[src/rtl/riscv_pkg.sv]
// Shared RV32 pipeline types: datapath widths, ALU op encoding, ID/EX control bundle.
package riscv_pkg;

  localparam int unsigned XLEN           = 32;
  localparam int unsigned REG_ADDR_WIDTH = 5;

  typedef enum logic [3:0] {
    ALU_ADD  = 4'd0,
    ALU_SUB  = 4'd1,
    ALU_AND  = 4'd2,
    ALU_OR   = 4'd3,
    ALU_XOR  = 4'd4,
    ALU_SLL  = 4'd5,
    ALU_SRL  = 4'd6,
    ALU_SRA  = 4'd7,
    ALU_SLT  = 4'd8,
    ALU_SLTU = 4'd9,
    ALU_LUI  = 4'd10,
    ALU_PASS = 4'd11
  } alu_op_e;

  typedef struct packed {
    logic    reg_write;
    logic    mem_read;
    logic    mem_write;
    logic    mem_to_reg;
    logic    alu_src;
    alu_op_e alu_op;
    logic    branch;
    logic    jump;
  } id_ex_ctrl_t;

  // What the ID/EX register does at the next edge once reset is excluded.
  typedef enum logic [1:0] {
    ACT_CAPTURE,
    ACT_FLUSH,
    ACT_HOLD,
    ACT_BUBBLE
  } ex_action_e;

  function automatic logic reg_matches(input logic                      uses,
                                       input logic [REG_ADDR_WIDTH-1:0] src,
                                       input logic [REG_ADDR_WIDTH-1:0] dst);
    return uses && (src == dst);
  endfunction

endpackage

[src/rtl/id_ex_reg_load_use_detect.sv]
// Load-use hazard term: EX holds a load writing a non-x0 register that the ID instruction reads.
module load_use_detect
  import riscv_pkg::*;
(
  input  logic                      ex_valid,
  input  logic                      ex_mem_read,
  input  logic [REG_ADDR_WIDTH-1:0] ex_rd_addr,
  input  logic                      id_valid,
  input  logic                      id_uses_rs1,
  input  logic                      id_uses_rs2,
  input  logic [REG_ADDR_WIDTH-1:0] id_rs1_addr,
  input  logic [REG_ADDR_WIDTH-1:0] id_rs2_addr,
  output logic                      load_use_hazard
);

  logic ex_is_load;
  logic src_match;

  always_comb begin
    ex_is_load      = ex_valid & ex_mem_read & (ex_rd_addr != '0);
    src_match       = reg_matches(id_uses_rs1, id_rs1_addr, ex_rd_addr) |
                      reg_matches(id_uses_rs2, id_rs2_addr, ex_rd_addr);
    load_use_hazard = ex_is_load & id_valid & src_match;
  end

endmodule

[src/rtl/id_ex_reg.sv]
// ID/EX pipeline register with load-use bubble insertion, EX flush and MEM backpressure.
// Optional saturating perf counters when ID_EX_PERF_EN is defined.
module id_ex_reg
  import riscv_pkg::*;
#(
  parameter int unsigned     XLEN     = riscv_pkg::XLEN,
  parameter logic [XLEN-1:0] RESET_PC = '0
) (
  input  logic                      clk,
  input  logic                      rst,
  input  logic                      id_valid,
  input  logic [XLEN-1:0]           id_pc,
  input  logic [REG_ADDR_WIDTH-1:0] id_rs1_addr,
  input  logic [REG_ADDR_WIDTH-1:0] id_rs2_addr,
  input  logic                      id_uses_rs1,
  input  logic                      id_uses_rs2,
  input  logic [REG_ADDR_WIDTH-1:0] id_rd_addr,
  input  logic [XLEN-1:0]           id_rs1_data,
  input  logic [XLEN-1:0]           id_rs2_data,
  input  logic [XLEN-1:0]           id_imm,
  input  id_ex_ctrl_t               id_ctrl,
  input  logic                      ex_flush,
  input  logic                      mem_stall,
  output logic                      ex_valid,
  output logic [XLEN-1:0]           ex_pc,
  output logic [XLEN-1:0]           ex_rs1_data,
  output logic [XLEN-1:0]           ex_rs2_data,
  output logic [XLEN-1:0]           ex_imm,
  output logic [REG_ADDR_WIDTH-1:0] ex_rs1_addr,
  output logic [REG_ADDR_WIDTH-1:0] ex_rs2_addr,
  output logic [REG_ADDR_WIDTH-1:0] ex_rd_addr,
  output id_ex_ctrl_t               ex_ctrl,
  output logic                      id_stall,
`ifdef ID_EX_PERF_EN
  output logic [31:0]               perf_bubbles,
  output logic [31:0]               perf_flushes,
`endif
  output logic                      load_use_hazard
);

  logic                      valid_q,    valid_d;
  logic [XLEN-1:0]           pc_q,       pc_d;
  logic [XLEN-1:0]           rs1_data_q, rs1_data_d;
  logic [XLEN-1:0]           rs2_data_q, rs2_data_d;
  logic [XLEN-1:0]           imm_q,      imm_d;
  logic [REG_ADDR_WIDTH-1:0] rs1_addr_q, rs1_addr_d;
  logic [REG_ADDR_WIDTH-1:0] rs2_addr_q, rs2_addr_d;
  logic [REG_ADDR_WIDTH-1:0] rd_addr_q,  rd_addr_d;
  id_ex_ctrl_t               ctrl_q,     ctrl_d;

  logic       hazard_raw;
  ex_action_e act;

  load_use_detect u_load_use_detect (
    .ex_valid        (valid_q),
    .ex_mem_read     (ctrl_q.mem_read),
    .ex_rd_addr      (rd_addr_q),
    .id_valid        (id_valid),
    .id_uses_rs1     (id_uses_rs1),
    .id_uses_rs2     (id_uses_rs2),
    .id_rs1_addr     (id_rs1_addr),
    .id_rs2_addr     (id_rs2_addr),
    .load_use_hazard (hazard_raw)
  );

  // Flush outranks the stall sources so a redirect is never held off.
  always_comb begin
    act = ACT_CAPTURE;
    if (ex_flush) begin
      act = ACT_FLUSH;
    end else if (mem_stall) begin
      act = ACT_HOLD;
    end else if (hazard_raw) begin
      act = ACT_BUBBLE;
    end
  end

  always_comb begin
    load_use_hazard = hazard_raw & ~rst;
    id_stall        = (hazard_raw | mem_stall) & ~ex_flush & ~rst;
  end

  always_comb begin
    valid_d    = valid_q;
    pc_d       = pc_q;
    rs1_data_d = rs1_data_q;
    rs2_data_d = rs2_data_q;
    imm_d      = imm_q;
    rs1_addr_d = rs1_addr_q;
    rs2_addr_d = rs2_addr_q;
    rd_addr_d  = rd_addr_q;
    ctrl_d     = ctrl_q;
    unique case (act)
      ACT_FLUSH, ACT_BUBBLE: begin
        // Zeroed indices keep a bubble invisible to the forwarding network.
        valid_d    = 1'b0;
        ctrl_d     = '0;
        rs1_addr_d = '0;
        rs2_addr_d = '0;
        rd_addr_d  = '0;
      end
      ACT_HOLD: begin
      end
      ACT_CAPTURE: begin
        valid_d    = id_valid;
        pc_d       = id_pc;
        rs1_data_d = id_rs1_data;
        rs2_data_d = id_rs2_data;
        imm_d      = id_imm;
        ctrl_d     = id_valid ? id_ctrl     : '0;
        rs1_addr_d = id_valid ? id_rs1_addr : '0;
        rs2_addr_d = id_valid ? id_rs2_addr : '0;
        rd_addr_d  = id_valid ? id_rd_addr  : '0;
      end
      default: begin
      end
    endcase
  end

  always_ff @(posedge clk) begin
    if (rst) begin
      valid_q    <= 1'b0;
      pc_q       <= RESET_PC;
      rs1_data_q <= '0;
      rs2_data_q <= '0;
      imm_q      <= '0;
      rs1_addr_q <= '0;
      rs2_addr_q <= '0;
      rd_addr_q  <= '0;
      ctrl_q     <= '0;
    end else begin
      valid_q    <= valid_d;
      pc_q       <= pc_d;
      rs1_data_q <= rs1_data_d;
      rs2_data_q <= rs2_data_d;
      imm_q      <= imm_d;
      rs1_addr_q <= rs1_addr_d;
      rs2_addr_q <= rs2_addr_d;
      rd_addr_q  <= rd_addr_d;
      ctrl_q     <= ctrl_d;
    end
  end

  always_comb begin
    ex_valid    = valid_q;
    ex_pc       = pc_q;
    ex_rs1_data = rs1_data_q;
    ex_rs2_data = rs2_data_q;
    ex_imm      = imm_q;
    ex_rs1_addr = rs1_addr_q;
    ex_rs2_addr = rs2_addr_q;
    ex_rd_addr  = rd_addr_q;
    ex_ctrl     = ctrl_q;
  end

`ifdef ID_EX_PERF_EN
  logic [31:0] bubbles_q, bubbles_d;
  logic [31:0] flushes_q, flushes_d;

  always_comb begin
    bubbles_d = bubbles_q;
    flushes_d = flushes_q;
    if ((act == ACT_BUBBLE) && (bubbles_q != '1)) begin
      bubbles_d = bubbles_q + 32'd1;
    end
    if ((act == ACT_FLUSH) && valid_q && (flushes_q != '1)) begin
      flushes_d = flushes_q + 32'd1;
    end
  end

  always_ff @(posedge clk) begin
    if (rst) begin
      bubbles_q <= '0;
      flushes_q <= '0;
    end else begin
      bubbles_q <= bubbles_d;
      flushes_q <= flushes_d;
    end
  end

  always_comb begin
    perf_bubbles = bubbles_q;
    perf_flushes = flushes_q;
  end
`endif

endmodule

[config.mk]
export PLATFORM = ihp-sg13g2
export DESIGN_NAME = id_ex_reg
export DESIGN_NICKNAME = d
export VERILOG_FILES = /design/src/rtl/riscv_pkg.sv /design/src/rtl/id_ex_reg_load_use_detect.sv /design/src/rtl/id_ex_reg.sv
export SDC_FILE = /design/constraint.sdc
export NUM_CORES = 1
export LEC_CHECK = 0
export ABC_CLOCK_PERIOD_IN_PS = 1200
export BUFFER_PORTS_ARGS = -buffer_cell sg13g2_buf_1
export CORE_MARGIN = 17
export CORE_UTILIZATION = 50
export DETAILED_ROUTE_END_ITERATION = 7
export GPL_TIMING_DRIVEN = 0
export PLACE_DENSITY = 0.79
export SYNTH_ARGS = -nofsm -noshare
export SYNTH_HDL_FRONTEND = slang
export SYNTH_SLANG_ARGS = --single-unit
[constraint.sdc]
create_clock -name clk -period 1.2 [get_ports clk]
set_input_delay 0.06 -clock clk [delete_from_list [all_inputs] [get_ports clk]]
set_output_delay 0.06 -clock clk [all_outputs]
set_load 0.05 [all_outputs]
# After elaboration in Yosys (flattened, before gate mapping)
# Cells that the tools add are included.
op_classes:
  eq_ne: 4
  mux: 12
  n_bitwise: 11
  reduce_logical: 6
ops:
  columns: ["cell", "count"]
  rows:
  - ["5-bit one-hot mux with 2 select lines", 3]
  - ["11-bit one-hot mux with 2 select lines", 1]
  - ["5-bit 2-to-1 mux", 3]
  - ["11-bit 2-to-1 mux", 1]
  - ["5-bit equality test", 2]
  - ["1-bit bitwise AND", 7]
  - ["2-bit 2-to-1 mux", 3]
  - ["5-bit nonzero test", 1]
  - ["2-bit by 1-bit equality test with 1-bit output (second input constant)", 1]
  - ["2-bit equality test (second input constant)", 1]
  - ["1-bit logical AND", 2]
  - ["2-bit logical NOT", 1]
  - ["1-bit NOT", 2]
  - ["1-bit OR", 2]
  - ["1-bit one-hot mux with 2 select lines", 1]
  - ["2-bit nonzero test", 1]
  - ["2-bit OR reduction", 1]
word_totals:
  regBits: 155
  out_inout_bits: 157
  word_cells: 49

# Longest topological paths before layout
# Gate-level depths: netlist of the first run.
depth:
  ltp_word: 10
  mapped_depth: 9

# Modules after synthesis
# A second synthesis of the first run with hierarchy kept.
unflattened:
  cells_unflattened: 698
  hier_area_um2: 13678.7
by_module_without_submodules:
  columns: ["module", "n_inst", "cells_each", "area_per_inst_um2"]
  rows:
  - ["id_ex_reg", 1, 680, 13432.0]
  - ["load_use_detect", 1, 18, 246.8]

# Worst setup path after synthesis of the first run
# Ideal clock, no wire load.
synth_timing:
  path_kind: "register to output"
  startpoint: "register rd_addr_q[1] (netlist: ex_rd_addr[1])"
  endpoint: "output id_stall"
  arrival_time_ps: 1417
  path_slack_ps: -277
  stages_incl_launch_ff: 9
  n_path_buf: 3
  path_cell_list: "dfrbpq_1 -> xor2_1 -> nor4_2 -> a22oi_1 -> buf_2 -> nand2b_1 -> buf_4 -> buf_2 -> a21oi_1"
synth_between:
  elab_chain_cells: 7
  word_cells_on_any_way: 12
synth_lines:
  columns: ["element", "line_no", "text"]
  rows:
  - ["start: declaration", "id_ex_reg.sv:48", "logic [REG_ADDR_WIDTH-1:0] rd_addr_q, rd_addr_d;"]
  - ["start signal: assignment", "id_ex_reg.sv:139", "rd_addr_q <= rd_addr_d;"]
  - ["5-bit nonzero test / 5-bit equality test (equally long branches)", "id_ex_reg_load_use_detect.sv:20, riscv_pkg.sv:44", null]
  - ["1-bit bitwise AND / 1-bit logical AND (equally long branches)", "id_ex_reg_load_use_detect.sv:20, riscv_pkg.sv:44", null]
  - ["1-bit bitwise AND / 1-bit OR (equally long branches)", "id_ex_reg_load_use_detect.sv:23, id_ex_reg_load_use_detect.sv:21", null]
  - ["1-bit bitwise AND *", "id_ex_reg_load_use_detect.sv:23", "load_use_hazard = ex_is_load & id_valid & src_match;"]
  - ["1-bit OR *", "id_ex_reg.sv:80", "id_stall = (hazard_raw | mem_stall) & ~ex_flush & ~rst;"]
  - ["1-bit bitwise AND * (2 in series)", "id_ex_reg.sv:80", null]
  - ["end: declaration", "id_ex_reg.sv:33", "output logic id_stall,"]
# Every way passes the cells marked *; elsewhere a longest branch is shown, timed or not.

# Worst setup path after layout of the first run
layout_timing:
  startpoint: "register rd_addr_q[4] (netlist: ex_rd_addr[4])"
  endpoint: "register imm_q[3] (netlist: ex_imm[3])"
layout_between:
  elab_chain_cells: 8
  word_cells_on_any_way: 13
layout_lines:
  columns: ["element", "line_no", "text"]
  rows:
  - ["5-bit nonzero test / 5-bit equality test (equally long branches)", "id_ex_reg_load_use_detect.sv:20, riscv_pkg.sv:44", null]
  - ["1-bit bitwise AND / 1-bit logical AND (equally long branches)", "id_ex_reg_load_use_detect.sv:20, riscv_pkg.sv:44", null]
  - ["1-bit bitwise AND / 1-bit OR (equally long branches)", "id_ex_reg_load_use_detect.sv:23, id_ex_reg_load_use_detect.sv:21", null]
  - ["1-bit bitwise AND *", "id_ex_reg_load_use_detect.sv:23", null]
  - ["2-bit 2-to-1 mux *", "id_ex_reg.sv:73", "end else if (hazard_raw) begin"]
  - ["2-bit 2-to-1 mux *", "id_ex_reg.sv:71", "end else if (mem_stall) begin"]
  - ["2-bit 2-to-1 mux *", "id_ex_reg.sv:69", "if (ex_flush) begin"]
  - ["2-bit logical NOT *", "id_ex_reg.sv:93", "unique case (act)"]
  - ["end signal: assignment", "id_ex_reg.sv:136", "imm_q <= imm_d;"]
  - ["end: declaration", "id_ex_reg.sv:45", "logic [XLEN-1:0] imm_q, imm_d;"]
# Marked as above.
# A chain may end at the register's enable or synchronous reset.

==> reports/metrics.cfg, run 1 <==
[power]
pwr-share-seq_pct=48.1
combPwrFrac_pct=13.9
power_density_nw_per_um2=519.2
p_switching_w=0.003428
clock_power_share_pct=38.0
irDropWorstVdd_v=0.009675
p_int_w=0.01223
leakage_nw=771.8
switching_share_pct=21.89

[die]
core_um2=37940
well_tap_count=0
dieArea_um2=53490
num_rows=51
initial_core_util_pct=51.29
die_h_um=231.3
die_w_um=231.3
ios=318

[finish]
fillers=1425
diodes=0
multiInputGateArea_um2=10320
stdcell_count=2149
fin_nets=2305
utilization_pct=79.48
design_area_um2=30160
ff_latch_area_um2=7602
area_growth_pct=54.98
drive_gt1_share_pct=8.423

[critical_path]
worstSetupEndpointType=flip-flop
slowest_stage=dfrbpq_2
crit_type=flip-flop to flip-flop
critical_path_buf_inv_count=9
cp_slowest_stage_delay_ns=0.21
cp.arrival_ns=1.97
cp_cell_sequence=xor2_1 -> nor4_2 -> a22oi_1 -> buf_2 -> nand2b_2 -> buf_8 -> buf_8 -> buf_16 -> buf_16 -> buf_16 -> buf_16 -> buf_16 -> buf_16 -> a21o_1
critPathTopFamily=buffers and inverters
path_max_fanout=8
setup.worst_path.start_class=flip-flop
worstPathRequired_ns=1.45
crit_top_cell=buf_16

[drt]
viasPerCell=6.088
antenna_left=0
wl_per_cell_um=30.25
wl_um=65010
vias=13080
drtIter0Drc=1255
drcViolationCount=0
drt_first_pass_iters=5

[global_routing]
grt_use_total_pct=15.69
grt_overflow=0
grt_max_degree=17
antenna_found_initial=0
first_global_vias=12800
grt_pass1_wl_um=97160

[place]
post_dp_cell_area_um2=23850
place_congestion=0.5733
dp_cells=1899
dp.final_hpwl_um=42710
portBuffers=314

[synthesis]
syn-instance-count=1299
yosysSeqAreaShare_pct=39.02
ys_types=24
syn_avg_cell_area_um2=14.98
ys.warnings.count=1
synth_flop_cell=dfrbpq_1
ys_ff_latch=155
syn-cell-area_um2=19460

[clocking]
ctsHtreeMaxLevel=5
cts_tree=done
path_clk_slew_ns=0.03
cts_buffers=49
clkLatencyLatePin_ns=0.37
clock-sinks=155
cts_root_buf=buf_8
cts_max_path_buffers=3

[timing]
setup_tns_ns=-70.08
setup_slack_ns=-0.5202
relSlewSlack_pct=88.09
timing.final.hold_violations=0
period_minus_slack_ns=1.720
hold_ws_ns=0.1328
period_share_pct=143.3
slew_violations=0
worst_pin_slew_ns=0.2987
skew_ns=0.006721
fmax_ghz=0.5813
setup_violations=157
drv_fanout=1
rsz0062_at_grt=yes

[job]
cap_violations=0

[status]
status=finished with violations
violations=max-fanout violations, negative setup slack

[hold_path]
hold_path_class=input pin to flip-flop

[layout make-up]
cell class | count | area share (%)
tie | 155 | 3.730
multi-input combinational | 977 | 34.23
buffer | 136 | 5.945
clock buffer | 51 | 5.036
inverter | 28 | 0.5054
sequential | 155 | 25.21
timing repair buffer | 642 | 25.25
clock inverter | 5 | 0.09025
[cells in the mapped netlist, types with 3 or more instances]
| cell | count | area [um2] |
|---|---|---|
| a21o_1 | 257 | 3264 |
| inv_1 | 28 | 152.4 |
| buf_1 | 84 | 609.6 |
| nand3b_1 | 128 | 1626 |
| nor2_1 | 3 | 21.77 |
| xor2_1 | 8 | 116.1 |
| o21ai_1 | 155 | 1406 |
| nand2_1 | 284 | 2061 |
| buf_2 | 17 | 154.2 |
| buf_8 | 13 | 306.6 |
| dfrbpq_1 | 155 | 7593 |
| buf_4 | 24 | 348.4 |
| and3_1 | 129 | 1638 |
[path summary, 6_finish.rpt]
check | from | endpoint | slack (ns) | depth (start not counted)
worst min register to register | ex_ctrl[2] | ex_ctrl[2] | 0.28 | 2
worst max register to register | ex_rd_addr[4] | ex_imm[3] | -0.52 | 14
worst max-delay path | ex_rd_addr[4] | ex_imm[3] | -0.52 | 14
worst min-delay path | rst | ex_pc[11] | 0.13 | 5
[power groups by stage]
stage | clock, W | sequential [W] | combinational (W)
3_5_place_dp | 0 | 0.00757 | 0.00174
5_1_grt | 0.00622 | 0.00755 | 0.00232
2_1_floorplan | 0 | 0.00799 | 0.000699
6_report | 0.00595 | 0.00753 | 0.00218
3_3_place_gp | 0 | 0.00755 | 0.00164
4_1_cts | 0.00592 | 0.00751 | 0.00209
[state kept, by name, summed over array words and instances, names as in the netlist]
signal,cells
ex_imm,32
ex_pc,32
ex_rs1_data,32
ex_rs2_data,32
ex_ctrl,11
ex_rd_addr,5
ex_rs1_addr,5
ex_rs2_addr,5
ex_valid,1
[worst register-to-register path: stages, from the launching register on]
cell and delay [ns]:
dfrbpq_2 0.21, xor2_1 0.13, nor4_2 0.14, a22oi_1 0.13
buf_2 0.13, nand2b_2 0.12, buf_8 0.09, buf_8 0.08
buf_16 0.07, buf_16 0.07, buf_16 0.09, buf_16 0.08
buf_16 0.07, buf_16 0.07, a21o_1 0.11
[cells in the final DEF (no fill, tap or decap), types with 3 or more instances in the layout]
master,instances
nor4_2,3
buf_8,64
tiehi,155
o21ai_1,155
inv_1,33
nand3b_1,128
buf_2,21
buf_1,506
nand2_1,284
xor2_1,8
a21o_1,257
buf_4,25
buf_16,59
and3_1,129
dfrbpq_1,150
dfrbpq_2,5
dlygate4sd3_1,154
[per-stage QoR]
| stage | setup WS, ns | total power [W] |
|---|---|---|
| finish | -0.5202 | 0.01566 |
| global route | -0.6106 | 0.01608 |
| CTS | -0.4998 | 0.01553 |
| detailed placement | -0.8085 | 0.009309 |
| global placement | -0.1883 | 0.009191 |
| floorplan | -0.04187 | 0.008691 |
[logic make-up after synthesis]
family,share of synthesized area (%)
flops,39.02
xor+xnor,0.7460
other cells,0.03730
simple gates,27.94
buf+inv,8.075
compound gates,24.18
[per-layer routing]
layer | global-route usage [%] | up-vias | wire [um]
Metal1 | - | 6162 | -
Metal2 | 41.47 | 6077 | 32620
Metal3 | 22.05 | 830 | 26310
Metal4 | 1.674 | 14 | 6012
Metal5 | 0 | - | 63
[what timing repair did]
action	4_1_cts	5_1_grt
hold buffers	154	0
hold endpoints to repair	154	0
pin swaps	44	14
setup buffers	36	7
setup endpoints to repair	156	157
cloned	0	0
resized for setup	167	19
Note: power is estimated with default switching activity, not from simulation.
==> inputs of run 2 (changes only) <==
--- a/config.mk
+++ b/config.mk
@@ -8,10 +8,11 @@
 export ABC_CLOCK_PERIOD_IN_PS = 1200
 export BUFFER_PORTS_ARGS = -buffer_cell sg13g2_buf_1
 export CORE_MARGIN = 17
-export CORE_UTILIZATION = 50
+export CORE_UTILIZATION = 46
 export DETAILED_ROUTE_END_ITERATION = 7
 export GPL_TIMING_DRIVEN = 0
 export PLACE_DENSITY = 0.79
 export SYNTH_ARGS = -nofsm -noshare
 export SYNTH_HDL_FRONTEND = slang
+export SYNTH_HIERARCHICAL = 1
 export SYNTH_SLANG_ARGS = --single-unit
==> run 2 against run 1 <==
Compared with the run above:
- the flow still finishes with violations (max-fanout violations, negative setup slack)
- count of clock-buffer cells in the layout down 1
- maximum frequency up 6.2%
- largest cell class is now buffers
- worst setup slack better by 0.10 ns
- highest routed layer unchanged
- synthesized area down 30%
- final cell count down 32%
- clock power down 2%
- clock skew up 0.0062 ns
- sequential power down 3%
- routed wire length down 32%
- register-to-register slack better by 0.10 ns
- die area down 20%
==> reports/metrics.cfg, run 2 <==
[status]
status=finished with violations  ; unchanged
violations=max-fanout violations, negative setup slack  ; unchanged

[drt]
viasPerCell=5.432  ; was 6.088
detailroute.wirelength.metal4_um=2540  ; was 6012 um
vias=7931  ; was 13080
wl_um=44190  ; was 65010 um
antenna_left=0  ; unchanged
drt_first_pass_iters=5  ; unchanged
drtIter0Drc=468  ; was 1255
wl_per_cell_um=30.27  ; was 30.25 um
wl_metal3_um=16490  ; was 26310 um
drt-metal2-wl_um=25160  ; was 32620 um
drcViolationCount=0  ; unchanged

[finish]
final_cell_mix=361 x buf_1, 242 x nand2_2, 157 x dlygate4sd3_1  ; was 506 x buf_1, 284 x nand2_1, 257 x a21o_1
design_area_um2=23940  ; was 30160 um2
fillers=924  ; was 1425
drive_gt1_share_pct=35.55  ; was 8.423%
fin_nets=1617  ; was 2305
layout_commonest_cell=buf_1  ; unchanged
stdcell_count=1460  ; was 2149
diodes=0  ; unchanged
utilization_pct=81.89  ; was 79.48%
area_growth_pct=75.00  ; was 54.98%

[synthesis]
synthTopCellsByArea=dfrbpq_1 56%, a21oi_2 13%, nand2_2 9.6%, nand2_1 7.2%, buf_16 4.6%  ; was dfrbpq_1 39%, a21o_1 17%, nand2_1 11%, and3_1 8.4%, nand3b_1 8.4%
syn-instance-count=698  ; was 1299
syn_avg_cell_area_um2=19.60  ; was 14.98 um2
synth_flop_cell=dfrbpq_1  ; unchanged
synth_top_area_share_pct=55.51  ; was 39.02%
ys_ff_latch=155  ; unchanged
yosysSeqAreaShare_pct=55.51  ; was 39.02%
synth_most_common_cell=dfrbpq_1  ; was nand2_1
ys.warnings.count=4  ; was 1
synth_top_cell_by_area=dfrbpq_1  ; unchanged
synthTopCellsByCount=155 x dfrbpq_1, 136 x nand2_1, 120 x a21oi_2, 120 x nand2_2, 29 x nand3_1  ; was 284 x nand2_1, 257 x a21o_1, 155 x dfrbpq_1, 155 x o21ai_1, 129 x and3_1
syn-cell-area_um2=13680  ; was 19460 um2
ys_types=26  ; was 24

[critical_path]
rrSetupSlack_ns=-0.42  ; was -0.52 ns
cp-startpoint=ex_rd_addr[0]  ; was ex_rd_addr[4]
path_max_fanout=8  ; unchanged
crit_type=flip-flop to flip-flop  ; unchanged
worstSetupEndpointType=flip-flop  ; unchanged
critPathTopFamily=buffers and inverters  ; unchanged
reg2regPathDepth=13  ; was 14
cp-endpoint=ex_rs2_data[24]  ; was ex_imm[3]
worstPathRequired_ns=1.45  ; about the same
crit_top_cell=buf_16  ; unchanged
slowest_stage=dfrbpq_2  ; unchanged
cp_cell_sequence=xor2_1 -> nor4_2 -> nand3_1 -> a21oi_2 -> or3_1 -> buf_8 -> buf_16 -> buf_16 -> buf_16 -> buf_16 -> buf_2 -> nand2_2 -> a21oi_2  ; was xor2_1 -> nor4_2 -> a22oi_1 -> buf_2 -> nand2b_2 -> buf_8 -> buf_8 -> buf_16 -> buf_16 -> buf_16 -> buf_16 -> buf_16 -> buf_16 -> a21o_1
cp.arrival_ns=1.87  ; was 1.97 ns
cp_slowest_stage_delay_ns=0.22  ; was 0.21 ns
cp_num_cells=13  ; was 14
setup.worst_path.start_class=flip-flop  ; unchanged
r2r_start=ex_rd_addr[0]  ; was ex_rd_addr[4]
reg2reg_to=ex_rs2_data[24]  ; was ex_imm[3]
critical_path_buf_inv_count=6  ; was 9

[die]
dieArea_um2=42620  ; was 53490 um2
initial_core_util_pct=46.80  ; was 51.29%
die_h_um=206.4  ; was 231.3 um
num_rows=45  ; was 51
ios=318  ; unchanged
well_tap_count=0  ; unchanged
die_w_um=206.4  ; was 231.3 um
core_um2=29230  ; was 37940 um2

[timing]
worst_pin_slew_ns=0.2781  ; was 0.2987 ns
setup_violations=157  ; unchanged
timing.final.hold_violations=0  ; unchanged
drv_fanout=1  ; unchanged
period_minus_slack_ns=1.620  ; was 1.720 ns
fmax_ghz=0.6172  ; was 0.5813 GHz
relSlewSlack_pct=88.91  ; was 88.09%
hold_ws_ns=0.05742  ; was 0.1328 ns
setup_slack_ns=-0.4203  ; was -0.5202 ns
rsz0062_at_grt=yes  ; unchanged
slew_violations=0  ; unchanged
skew_ns=0.01294  ; was 0.006721 ns
period_share_pct=135.0  ; was 143.3%

[place]
portBuffers=316  ; was 314
place_congestion=0.5706  ; was 0.5733
dp_cells=1218  ; was 1899
place_ws_ns=-1.117  ; was -0.8085 ns
dp.final_hpwl_um=27060  ; was 42710 um
post_dp_cell_area_um2=17770  ; was 23850 um2

[clocking]
cts_buffers=49  ; unchanged
path_clk_slew_ns=0.03  ; about the same
cts_max_path_buffers=3  ; unchanged
clkLatencyLatePin_ns=0.37  ; about the same
cts_root_buf=buf_8  ; unchanged
clock-sinks=155  ; unchanged
ctsHtreeMaxLevel=5  ; unchanged
cts_tree=done  ; unchanged

[global_routing]
grt_overflow=0  ; unchanged
grt_pass1_wl_um=63760  ; was 97160 um
grt_max_degree=17  ; unchanged
first_global_vias=8049  ; was 12800
grt_use_total_pct=13.39  ; was 15.69%
antenna_found_initial=0  ; unchanged

[hold_path]
hold_path_class=input pin to flip-flop  ; unchanged

[power]
power_density_nw_per_um2=633.0  ; was 519.2 nW/um2
leakage_nw=624.1  ; was 771.8 nW
irDropWorstVdd_v=0.008778  ; was 0.009675 V

[job]
cap_violations=0  ; unchanged

run 2: layer usage:
layer / global-route usage [%] / vias to the layer above / share of wire (%)
Metal5: 0 / - / 0.018
Metal4: 0.8245 / 3 / 5.7
Metal1: - / 3771 / -
Metal3: 17.51 / 337 / 37
Metal2: 37.61 / 3820 / 57
run 2: how the worst min path moves through the flow:
stage | startpoint | endpoint | depth (start not counted)
2_1_floorplan | id_pc[17] | ex_pc[17] | 2
3_3_place_gp | id_imm[25] | ex_imm[25] | 3
3_5_place_dp | id_imm[14] | ex_imm[14] | 3
4_1_cts | mem_stall | ex_ctrl[6] | 4
5_1_grt | rst | ex_ctrl[9] | 5
6_report | rst | ex_ctrl[9] | 5
run 2: worst register-to-register path: stages, from the launching register on:
cell and delay, ns:
dfrbpq_2 0.22, xor2_1 0.13, nor4_2 0.15, nand3_1 0.13
a21oi_2 0.12, or3_1 0.14, buf_8 0.10, buf_16 0.07
buf_16 0.09, buf_16 0.08, buf_16 0.07, buf_2 0.08
nand2_2 0.06, a21oi_2 0.06
run 2: cells by family after synthesis:
| kind of cell | share of synthesized area [%] |
|---|---|
| xor+xnor | 1.061 |
| buf+inv | 8.463 |
| flops | 55.51 |
| other cells | 0.05306 |
| compound gates | 15.13 |
| simple gates | 19.78 |
run 2: repair_timing:
action                     CTS  global route
pin swaps                   31            75
setup buffers               13            20
hold endpoints to repair   155             0
hold buffers               157             0
gates resized for setup    210            56
setup endpoints to repair  156           157
run 2: where the power goes:
group | total [W] | internal, W | switching [W]
clock network | 0.00581 | 0.00397 | 0.00183
logic | 0.00200 | 0.000942 | 0.00106
registers | 0.00734 | 0.00725 | 0.0000926
run 2: metrics by stage:
step           power [W]  TNS, ns
2_1_floorplan   0.008273   -18.21
3_5_place_dp    0.008710  -109.12
3_3_place_gp    0.008638   -26.13
5_1_grt          0.01554   -67.37
6_report         0.01515   -51.35
4_1_cts          0.01496   -43.92
run 2: final cells by class:
| cell class | count | area [um2] | area share (%) |
|---|---|---|---|
| Clock buffer | 50 | 1511 | 6.314 |
| Multi-Input combinational cell | 463 | 5420 | 22.64 |
| Sequential cell | 155 | 7602 | 31.76 |
| Tie cell | 155 | 1125 | 4.699 |
| Buffer | 51 | 1334 | 5.571 |
| Timing Repair Buffer | 555 | 6777 | 28.31 |
| Inverter | 26 | 141.5 | 0.5912 |
| Clock inverter | 5 | 27.22 | 0.1137 |
